===== config.mk =====
export PLATFORM = asap7
export DESIGN_NAME = bit_population_generator
export DESIGN_NICKNAME = d
export VERILOG_FILES = /design/src/rtl/bit_population_generator.sv
export SDC_FILE = /design/constraint.sdc
export NUM_CORES = 1
export LEC_CHECK = 0
export BUFFER_PORTS_ARGS = -buffer_cell BUFx3_ASAP7_75t_R
export CAP_MARGIN = 20
export CORE_MARGIN = 3
export CORE_UTILIZATION = 45
export CORNER = TC
export CTS_CLUSTER_SIZE = 24
export DETAILED_ROUTE_END_ITERATION = 16
export PLACE_DENSITY = 0.66
export SYNTH_ARGS = -nofsm -noshare
export SYNTH_HDL_FRONTEND = slang
export SYNTH_SLANG_ARGS = --single-unit

===== constraint.sdc =====
# times in ps, capacitances in fF
create_clock -name clk -period 330 [get_ports clk]
set_input_delay 0 -clock clk [delete_from_list [all_inputs] [get_ports clk]]
set_output_delay 0 -clock clk [all_outputs]
set_load 5 [all_outputs]

===== src/rtl/bit_population_generator.sv =====
// Serial frame generator: emits a WIDTH-bit frame, LSB first, whose low N bits are ones.
// Requests above WIDTH saturate to WIDTH and raise a one-cycle err_o pulse.
module bit_population_generator #(
  parameter int WIDTH = 16,
  localparam int CNT_W = $clog2(WIDTH) + 1
) (
  input  logic             clk,
  input  logic             srst_i,
  input  logic [CNT_W-1:0] data_i,
  input  logic             data_val_i,
  output logic             ready_o,
  output logic             ser_data_o,
  output logic             ser_data_val_o,
  output logic             ser_last_o,
  output logic             err_o,
  output logic             dbg_state_o
);

  // Handshake: a request is taken on any cycle with data_val_i && ready_o; ready_o
  // depends only on reset, state and bit counter, never on data_val_i or data_i.

  typedef enum logic {
    IDLE  = 1'b0,
    SHIFT = 1'b1
  } state_t;

  localparam logic [CNT_W-1:0] WIDTH_C = CNT_W'(WIDTH);
  localparam logic [CNT_W-1:0] LAST_C  = CNT_W'(WIDTH - 1);

  state_t           r_state;
  logic [CNT_W-1:0] r_cnt;
  logic [CNT_W-1:0] r_n;
  logic             r_ser_data;
  logic             r_ser_val;
  logic             r_ser_last;
  logic             r_err;

  logic             w_accept;
  logic             w_sat;
  logic [CNT_W-1:0] w_n_eff;
  logic [CNT_W-1:0] w_cnt_inc;

  assign ready_o   = !srst_i && ((r_state == IDLE) || (r_cnt == LAST_C));
  assign w_accept  = data_val_i && ready_o;
  assign w_sat     = data_i > WIDTH_C;
  assign w_n_eff   = w_sat ? WIDTH_C : data_i;
  assign w_cnt_inc = r_cnt + CNT_W'(1);

  always_ff @(posedge clk) begin
    if (srst_i) begin
      r_state    <= IDLE;
      r_cnt      <= '0;
      r_n        <= '0;
      r_ser_data <= 1'b0;
      r_ser_val  <= 1'b0;
      r_ser_last <= 1'b0;
      r_err      <= 1'b0;
    end else begin
      r_err <= w_accept && w_sat;
      if (w_accept) begin
        // Start (or restart back-to-back): bit 0 goes out on the next cycle.
        r_state    <= SHIFT;
        r_cnt      <= '0;
        r_n        <= w_n_eff;
        r_ser_data <= (w_n_eff != '0);
        r_ser_val  <= 1'b1;
        r_ser_last <= 1'b0;
      end else if ((r_state == SHIFT) && (r_cnt != LAST_C)) begin
        r_cnt      <= w_cnt_inc;
        r_ser_data <= (w_cnt_inc < r_n);
        r_ser_val  <= 1'b1;
        r_ser_last <= (w_cnt_inc == LAST_C);
      end else begin
        r_state    <= IDLE;
        r_cnt      <= '0;
        r_ser_data <= 1'b0;
        r_ser_val  <= 1'b0;
        r_ser_last <= 1'b0;
      end
    end
  end

  assign ser_data_o     = r_ser_data;
  assign ser_data_val_o = r_ser_val;
  assign ser_last_o     = r_ser_last;
  assign err_o          = r_err;
  assign dbg_state_o    = r_state;

endmodule

* Word-level counts from Yosys, hierarchy flattened
Cells that the tools add are included.
** Storage, ports and cells
- Register bits after elaboration :: 15
- Bits of input ports :: 8
- Output and inout port bits :: 6
- Logic and storage cells :: 31
** Cells by class
- Reduce and logical (&&, ||, !) cells :: 8
- Add/subtract/negate cells :: 1
- Multiplexer cells :: 7
- Magnitude comparators :: 2
- Bitwise logic cells :: 2
- Equality and inequality tests :: 4
** Operators with widths (count)
- equality test 5 x 4 -> 1 bit, second input constant :: 2
- 2-to-1 mux 1 bit :: 6
- adder 5 x 1 -> 5 bit, second input constant :: 1
- > comparator 5 bit, second input constant :: 1
- < comparator 5 bit :: 1
- 2-to-1 mux 5 bit :: 1
- != test 5 x 4 -> 1 bit, second input constant :: 1
- nonzero test 5 bit :: 1
- logical AND 1 bit :: 4
- OR reduction 3 bit :: 1
- != test 2 bit, second input constant :: 1
- NOT 1 bit :: 2
- zero test 1 bit :: 1
- logical OR 1 bit :: 1

* Logic depth before layout (Yosys ltp)
Gate-level depths: netlist of the first run.
- Word-level depth :: 5
- Gate-level depth with buffers :: 7
- Depth with buffers taken out :: 6

* Least setup slack after synthesis of the first run
No wires, ideal clock.
- Kind :: reg2reg
- From :: register r_cnt[0]
- To :: register r_n[0]
- Cell stages (with the launch flop) :: 6
- Path slack :: 56.8 ps
- Required time :: 309.7 ps
- Arrival :: 252.8 ps
- Cell sequence :: DFFHQNx1 -> OR4x1 -> OA21x2 -> OR3x2 -> OR3x1 -> NAND2x2
** On the way
- Longest elaborated chain between the ends :: 4
** RTL lines
- start, declared :: line 31 : logic [CNT_W-1:0] r_cnt;
- start signal, assigned :: line 69 : r_cnt <= w_cnt_inc;
- equality test 5 x 4 -> 1 bit :: line 43 : assign ready_o = !srst_i && ((r_state == IDLE) || (r_cnt == LAST_C));
- logical OR 1 bit :: line 43
- logical AND 1 bit :: line 43
- logical AND 1 bit :: line 44 : assign w_accept = data_val_i && ready_o;
- end signal, assigned :: line 64 : r_n <= w_n_eff;
- end, declared :: line 32 : logic [CNT_W-1:0] r_n;
Every way passes these cells.
A chain may end at the register's enable or synchronous reset.

* Worst setup path after layout of the first run
- From :: register r_cnt[0]
- To :: register r_n[2]
The elaborated chain is that of the path after synthesis.

==> results of run 1 <==
## flip-flops by register name (all words and copies together), names as in the netlist
register	count
dbg_state_o	1
err_o	1
r_cnt	5
r_n	5
ser_data_o	1
ser_data_val_o	1
ser_last_o	1
## cell type report
type / instances / area, um2 / share of cell area, %
sequential: 15 / 4.374 / 31.06
tap: 34 / 0.9914 / 7.039
timing repair buffer: 27 / 2.187 / 15.53
clock buffer: 4 / 0.4228 / 3.002
multi-input combinational: 48 / 5.453 / 38.72
inverter: 15 / 0.6561 / 4.658
## power breakdown
| group | switching (mW) | internal [mW] |
|---|---|---|
| Clock | 0.0176 | 0.0220 |
| Combinational | 0.00971 | 0.0101 |
| Sequential | 0.00173 | 0.0560 |
| Total | 0.0291 | 0.0881 |
## per-stage QoR
step                std cells  setup slack [ps]  power, mW
floorplan                  80             56.85    0.07232
global placement          127             48.27    0.07740
detailed placement        127             45.16    0.07753
CTS                       142             43.62     0.1174
global route              143             36.47     0.1207
finish                    143             42.94     0.1172
## cells by family (layout without fill, tap and decap cells)
family                     Yosys count  after routing  synth area share (%)
DFF                                 15             15                 40.87
AOI/OAI and AO/OA                   13             13                 15.40
xor gates and xnor gates             3              3                 4.496
and+or+nand+nor                     30             30                 28.61
adders and majority gates            2              2                 2.452
buffers and inverters               17             46                 8.174
## layout by cell type, fill, tap and decap left out, drive strengths merged, types with 2 or more instances in the layout
cell type,instances
AND2,4
BUF,31
AND3,3
NOR2,3
OR3,10
OA21,5
AOI211,2
INV,15
DFFHQN,15
OR4,2
NAND2,5
MAJ,2
OAI21,3
XNOR2,2
## how the worst max path moves through the flow
stage | startpoint | to | depth (start not counted)
CTS | r_cnt[0] | r_n[2] | 5
global placement | r_cnt[0] | r_n[2] | 5
floorplan | r_cnt[0] | r_n[0] | 5
detailed placement | r_cnt[0] | r_n[2] | 5
finish | r_cnt[0] | r_n[2] | 5
global route | r_cnt[0] | r_n[3] | 5
## repair_timing
action | 4_1_cts | 5_1_grt
hold buffers | 11 | 1
setup buffers | 0 | 0
hold endpoints to repair | 9 | 2
## worst min-delay path: stages
cell and delay [ps]:
BUFx2 15, BUFx3 16, INVx1 6, OR3x1 18, NAND2x2 8
## routing by layer
| metal | routed length, um | vias up |
|---|---|---|
| M1 | - | 322 |
| M2 | 65 | 368 |
| M3 | 88 | 29 |
| M4 | 29 | 7 |
| M5 | 8 | 0 |
| M6 | 0 | 0 |
| M7 | 0 | - |
==> run summary, run 1 <==
outcome = finished clean
DRT iter0 DRCs = 37
Worst Path Max Fanout = 6
WHS = 4.947 ps
Synth Register Bits = 15
R2R Path End = r_n[2]
Commonest cells post-synth = DFFHQNx1 (15), INVx1 (15), OR3x1 (9)
placed cell areas = 12.79 um2
critical-path cell list = OR4x1 > OA21x2 > OR3x2 > OR3x1 > NAND2x2
Synth Instances = 80
PostCTS Resize Cnt = 0
clk sink count = 15
Worst path max stage delay = 74 ps
Pins Over Slew Limit = 0
Critical-path top delay cell = DFFHQNx1
Yosys cell types = 24
Async S/R FF share, synth = 0%
FP Rows = 17
Tcrit/Tclk final = 86.99%
RSZ-0062 raised after global routing = false
nets@finish = 118
CTS tree = built
Critical Path AT = 318 ps
M3 usage = 3.826%
Worst-path clk slew = 29 ps
post-route cell area = 14.08 um2
RR Startpoint = r_cnt[0]
syn_area_per_cell = 0.1338 um2
reg-to-reg slack, setup = 43 ps
Residual DRC = 0
Worst-Skew Late Latency = 44 ps
total core area = 22.06 um2
Max Root-Sink Buffers = 2
share of post-route cells with drive strength above 1 = 45.87%
Primary FF master, synth = DFFHQNx1
endpoints failing setup = 0
vias per std cell = 5.077
Detailed Routing Iterations Pass 1 = 3
IO buf count = 13
worst path bufs/invs = 0
sequential area share after synthesis = 40.87%
Final Util = 63.85%
hold crit path type = in2reg
M4 Resource Use GR = 1.950%
first-pass GRT wire length = 314 um
YS warnings = 1
Starting Density = 48.51%
Mapped Nets = 88
Worst setup SP type = flop
GPL Wtd Cong = 0.4930
Fin. Hold Viols = 0
DRT antenna net count = 0
Post-Route WL = 191 um
Power Density = 8323 nW/um2
Min-Delay Path Depth = 5
hold worst-path end = r_n[3]
io pins = 14
Rel. slew slack = 83.05%
Max Clk Rate = 3484 MHz
number of buffers created by CTS = 3
DP HPWL = 151.5 um
hold path startpoint = data_i[3]
vias = 726
Layout area overhead = 31.60%
gr busiest metal = M3
Yosys top cell area share = 40.87%
WP data required = 361 ps
top area cells in the synthesized netlist = DFFHQNx1 (41%), OR3x1 (7.4%), INVx1 (6.1%)
fill count = 116
GRT Residual Overflow = 0
CP endpoint kind = flop
largest area contributor in the netlist = DFFHQNx1
antenna cells = 0
global router's overall resource usage = 2.073%
H-tree depth = 1
Cell Area, Synth = 10.70 um2
WL per Instance = 1.336 um
r2r worst-path depth = 5
Fin Setup TNS = 0 ps
clk_skew = 4.383 ps
Final Critical Period = 287.1 ps
die width = 10.88 um
Setup CP Type = reg2reg
maximum vdd drop = 0.002415 V
die area = 118.3 um2
root buf cell = BUFx2
delay-heaviest family, CP = simple AND/OR/NAND/NOR gates
Slew @ Worst Pin = 54.23 ps
Die Y = 10.88 um
LEAKAGE = 12.27 nW
largest net degree at the start of global routing = 12
vias in the first global route = 756
Max Cap Viol = 0
GR Util M2 = 3.308%
Power figures use the tool's default switching activity.
==> run 2, diff against run 1 <==
clock period = 310 ps   (was 330 ps; I/O delays follow)
==> run summary, run 2 (synthesized netlist as in run 1, its figures left out) <==
Final Critical Period = 265.6 ps (-21.48 ps)
DP HPWL = 156.7 um (+3.4%)
FP Rows = 17 (unchanged)
DRT M2 WL = 69 um (+6.2%)
endpoints failing setup = 0 (unchanged)
hold crit path type = in2reg
die area = 118.3 um2 (unchanged)
Max Cap Viol = 0 (unchanged)
critical-path cell list = OR4x1 > OA21x2 > OR3x2 > OR3x1 > NAND2x2
IO buf count = 13 (unchanged)
CP endpoint kind = flop
Setup CP Type = reg2reg
outcome = finished clean
RSZ-0062 raised after global routing = false
Worst path max stage delay = 57 ps (-17 ps)
PostCTS Resize Cnt = 0 (unchanged)
largest net degree at the start of global routing = 12 (unchanged)
Detailed Routing Iterations Pass 1 = 2 (-1)
number of buffers created by CTS = 3 (unchanged)
worst path bufs/invs = 0 (unchanged)
GPL Wtd Cong = 0.4878 (-1.1%)
Power Density = 8127 nW/um2 (-2.4%)
M4 Resource Use GR = 1.851% (-0.099 points)
first-pass GRT wire length = 321 um (+2.2%)
Tcrit/Tclk final = 85.67% (-1.3 points)
DRT antenna net count = 0 (unchanged)
global router's overall resource usage = 2.153% (+0.080 points)
die width = 10.88 um (unchanged)
vias in the first global route = 724 (-4.2%)
Die Y = 10.88 um (unchanged)
Multi-input gate area = 5.453 um2 (unchanged)
Pins Over Slew Limit = 0 (unchanged)
M3 usage = 4.051% (+0.23 points)
most frequent cells in the layout = BUFx2 (16), BUFx3 (16), INVx1 (15), DFFHQNx1 (15), OR3x1 (9)
Residual DRC = 0 (unchanged)
Layout area overhead = 31.20%
WL M3 = 101 um (+15%)
Max Root-Sink Buffers = 2 (unchanged)
vias per std cell = 5.139 (+1.2%)
maximum vdd drop = 0.002771 V (+15%)
Largest regs = r_cnt (5), r_n (5)
antenna cells = 0 (unchanged)
Worst-Skew Late Latency = 43 ps (about the same)
gr busiest metal = M3
H-tree depth = 1 (unchanged)
Worst-path clk slew = 27 ps (-2 ps)
GR Util M2 = 3.451% (+0.14 points)
WL per Instance = 1.451 um (+8.7%)
M4 wire length = 30 um (+3.4%)
delay-heaviest family, CP = simple AND/OR/NAND/NOR gates
Placed Instances = 128 (+0.79%)
Rel. slew slack = 83.82% (+0.76 points)
Worst setup SP type = flop
Starting Density = 48.51% (unchanged)
Critical Path AT = 297 ps (-21 ps)
Fin Setup TNS = 0 ps (unchanged)
Post-Route WL = 209 um (+9.4%)
Max Clk Rate = 3765 MHz (+8.1%)
Slew @ Worst Pin = 51.79 ps (-2.438 ps)
Setup Fix Bufs, Post-CTS = 0 (unchanged)
CTS tree = built
vias = 740 (+1.9%)
GRT Residual Overflow = 0 (unchanged)
io pins = 14 (unchanged)
DRT iter0 DRCs = 32 (-14%)
total core area = 22.06 um2 (unchanged)
Critical-path top delay cell = DFFHQNx1
share of post-route cells with drive strength above 1 = 46.36% (+0.49 points)
LEAKAGE = 12.18 nW (-0.66%)
Fin. Hold Viols = 0 (unchanged)
clk sink count = 15 (unchanged)
root buf cell = BUFx2
nets@finish = 119 (+0.85%)
Storage cell area = 4.374 um2 (unchanged)
WP data required = 342 ps (-20 ps)
fill count = 123 (+6.0%)
Worst Path Max Fanout = 6 (unchanged)
clk_skew = 2.746 ps (-1.637 ps)
Non-Filler Instances = 144 (+0.70%)
## run 2: cell count changes in the layout (fill, tap and decap cells not counted)
cell	before	now
BUFx10	1	0
BUFx2	15	16
BUFx3	15	16
## run 2: worst paths after layout
path,from,end,slack (ps),depth (start not counted)
worst max-delay path,r_cnt[0],r_n[2],44,5
worst min-delay path,data_i[3],r_n[3],5,5
worst max register to register,r_cnt[0],r_n[2],44,5
worst min register to register,r_cnt[4],ser_last_o,57,1
## run 2: worst reg2reg max path, stage delays in order (launching register included)
cell	delay [ps]
DFFHQNx1	57
OR4x1	54
OA21x2	42
OR3x2	47
OR3x1	39
NAND2x2	15
## run 2: layout make-up
cell class	count	share of cell area (%)
flip-flops and latches	15	31.15
multi-input cells	48	38.84
repair buffers	28	16.20
clock buffers	4	2.077
inverters	15	4.673
well taps	34	7.061
## run 2: what timing repair did
| action | CTS | global route |
|---|---|---|
| setup endpoints to repair | 0 | 0 |
| endpoints found under the hold margin | 9 | 0 |
| hold buffers | 12 | 0 |
## run 2: metal layers
layer  share of wire [%]  up-vias
M1                     -      324
M3                    48       24
M6                     0        0
M4                    14        9
M7                     0        -
M5                   3.3        0
M2                    33      383
## run 2: power by group
| part | internal [mW] | switching (mW) |
|---|---|---|
| registers | 0.0597 | 0.00159 |
| clock network | 0.0131 | 0.0179 |
| logic | 0.0110 | 0.0108 |
## run 2: per-stage QoR
step	instance area, um2	worst slack [ps]	total power [mW]	hold slack, ps	utilization [%]
after CTS	14.04	43.75	0.1145	3.549	63.65
after floorplan	10.70	36.85	0.07698	1.852	-
final	14.04	44.42	0.1141	5.110	63.65
after detailed placement	12.87	43.19	0.08296	25.37	58.36
after global routing	14.04	37.34	0.1176	2.742	63.65
after global placement	12.87	45.09	0.08270	25.22	58.36
==> run 3, diff against run 2 <==
TNS_END_PERCENT = 1   (was default)
clock period = 250 ps   (was 310 ps; I/O delays follow)
==> run summary, run 3 (synthesized netlist as in run 1, its figures left out) <==
outcome = finished clean
Int Pwr = 117.3 uW (+40%)
most frequent cells in the layout = BUFx3 (20), INVx1 (15), BUFx2 (15), DFFHQNx1 (15), OR3x1 (9)
Rel. slew slack = 86.52% (+2.7 points)
Starting Density = 48.51% (unchanged)
Psw = 38.15 uW (+26%)
Slew @ Worst Pin = 43.15 ps (-8.644 ps)
Die Y = 10.88 um (unchanged)
sw frac = 24.54% (-2.0 points)
IO buf count = 13 (unchanged)
total core area = 22.06 um2 (unchanged)
first-pass GRT wire length = 335 um (+4.4%)
clk sink count = 15 (unchanged)
post-route setup slack = 6.202 ps (-38.22 ps)
Placed Instances = 132 (+3.1%)
Worst path max stage delay = 64 ps (+7 ps)
CTS tree = built
largest net degree at the start of global routing = 12 (unchanged)
leading cell type in the layout, fill and taps excluded = BUFx3
Worst-path clk slew = 28 ps (+2 ps)
DRT antenna net count = 0 (unchanged)
Setup Fix Bufs, Post-CTS = 0 (unchanged)
M4 wire length = 32 um (+6.7%)
Max Root-Sink Buffers = 2 (unchanged)
Post-Route WL = 198 um (-5.3%)
pre-CTS setup slack = 7.533 ps (-35.66 ps)
vias per std cell = 5.014 (-2.4%)
hold crit path type = in2reg
vias = 742 (+0.27%)
root buf cell = BUFx2
LEAKAGE = 13.09 nW (+7.4%)
Worst Path Max Fanout = 6 (unchanged)
CP endpoint kind = flop
GPL Wtd Cong = 0.4850 (-0.57%)
PostCTS Resize Cnt = 0 (unchanged)
Final Critical Period = 243.8 ps (-21.78 ps)
Pins Over Slew Limit = 0 (unchanged)
RSZ-0062 raised after global routing = true
endpoints failing setup = 0 (unchanged)
WL per Instance = 1.338 um (-7.8%)
Non-Filler Instances = 148 (+2.8%)
Critical Path AT = 275 ps (-22 ps)
nets@finish = 123 (+3.4%)
delay-heaviest family, CP = simple AND/OR/NAND/NOR gates
WHS = 2.456 ps (-2.655 ps)
H-tree depth = 1 (unchanged)
GRT Residual Overflow = 0 (unchanged)
clk_skew = 3.835 ps (+1.089 ps)
Critical-path top delay cell = DFFHQNx1
antenna cells = 0 (unchanged)
placed cell areas = 13.22 um2 (+2.7%)
Fin Setup TNS = 0 ps (unchanged)
Gate power share = 17.8% (-1.4 points)
Fin. Hold Viols = 0 (unchanged)
die width = 10.88 um (unchanged)
Setup CP Type = reg2reg
post-route cell area = 14.52 um2 (+3.4%)
Worst setup SP type = flop
Max Clk Rate = 4102 MHz (+8.9%)
share of post-route cells with drive strength above 1 = 48.25% (+1.9 points)
DRT iter0 DRCs = 12 (-63%)
vias in the first global route = 782 (+8.0%)
io pins = 14 (unchanged)
reg-to-reg slack, setup = 6 ps (-38 ps)
die area = 118.3 um2 (unchanged)
Tcrit/Tclk final = 97.52% (+12 points)
sequential power share = 48.9% (-4.8 points)
global router's overall resource usage = 2.158% (+0.0052 points)
Residual DRC = 0 (unchanged)
Largest regs = r_cnt (5), r_n (5)
maximum vdd drop = 0.003763 V (+36%)
WP data required = 281 ps (-60 ps)
fill count = 117 (-4.9%)
FP Rows = 17 (unchanged)
DRT M2 WL = 66 um (-4.3%)
critical-path cell list = OR4x1 > OA21x2 > OR3x2 > OR3x1 > NAND2x2
Max Cap Viol = 0 (unchanged)
Top Metal Used = M5
DP HPWL = 156.9 um (+0.13%)
worst path bufs/invs = 0 (unchanged)
Detailed Routing Iterations Pass 1 = 2 (unchanged)
Worst-Skew Late Latency = 43 ps (about the same)
WL M3 = 92 um (-8.9%)
number of buffers created by CTS = 3 (unchanged)
clock share of power = 33.3% (+6.1 points)
Layout area overhead = 35.69%
Power Density = 10710 nW/um2 (+32%)
run 3: power groups by stage:
stage                     logic, mW  registers, mW  clock network (mW)
after global placement       0.0244         0.0790                   0
after detailed placement     0.0245         0.0790                   0
after global routing         0.0289         0.0762              0.0556
after CTS                    0.0278         0.0760              0.0527
final                        0.0276         0.0760              0.0518
after floorplan              0.0164         0.0791                   0
run 3: tightest hold or removal path, delay by kind of cell:
kind          cells  cell delay [ps]
buf+inv           3               38
simple gates      2               24
run 3: per-stage QoR:
| step | utilization (%) | power [mW] |
|---|---|---|
| 2_1_floorplan | - | 0.09546 |
| 3_3_place_gp | 59.95 | 0.1035 |
| 3_5_place_dp | 59.95 | 0.1035 |
| 4_1_cts | 65.83 | 0.1565 |
| 5_1_grt | 65.83 | 0.1607 |
| 6_report | 65.83 | 0.1555 |
run 3: final timing paths:
path	end	start	cells after the start
hold reg to reg	ser_last_o	r_cnt[4]	1
hold / removal	r_n[3]	data_i[3]	5
setup / recovery	r_n[2]	r_cnt[0]	5
setup reg to reg	r_n[2]	r_cnt[0]	5
run 3: area by class of cell:
type	instances	area, um2	area share, %
inverter	15	0.6561	4.518
sequential	15	4.374	30.12
timing repair buffer	32	2.624	18.07
multi-input combinational	48	5.453	37.55
clock buffer	4	0.4228	2.912
tap	34	0.9914	6.827
run 3: timing repair:
| action | CTS | global route |
|---|---|---|
| hold endpoints to repair | 9 | 0 |
| endpoints found under the setup margin | 0 | 5 |
| hold buffers | 12 | 0 |
run 3: routing by layer:
layer | track usage [%] | vias to the layer above
M1 | - | 332
M2 | 3.334 | 374
M3 | 4.151 | 28
M4 | 1.884 | 8
M5 | 1.300 | 0
M6 | 0 | 0
M7 | 0 | -
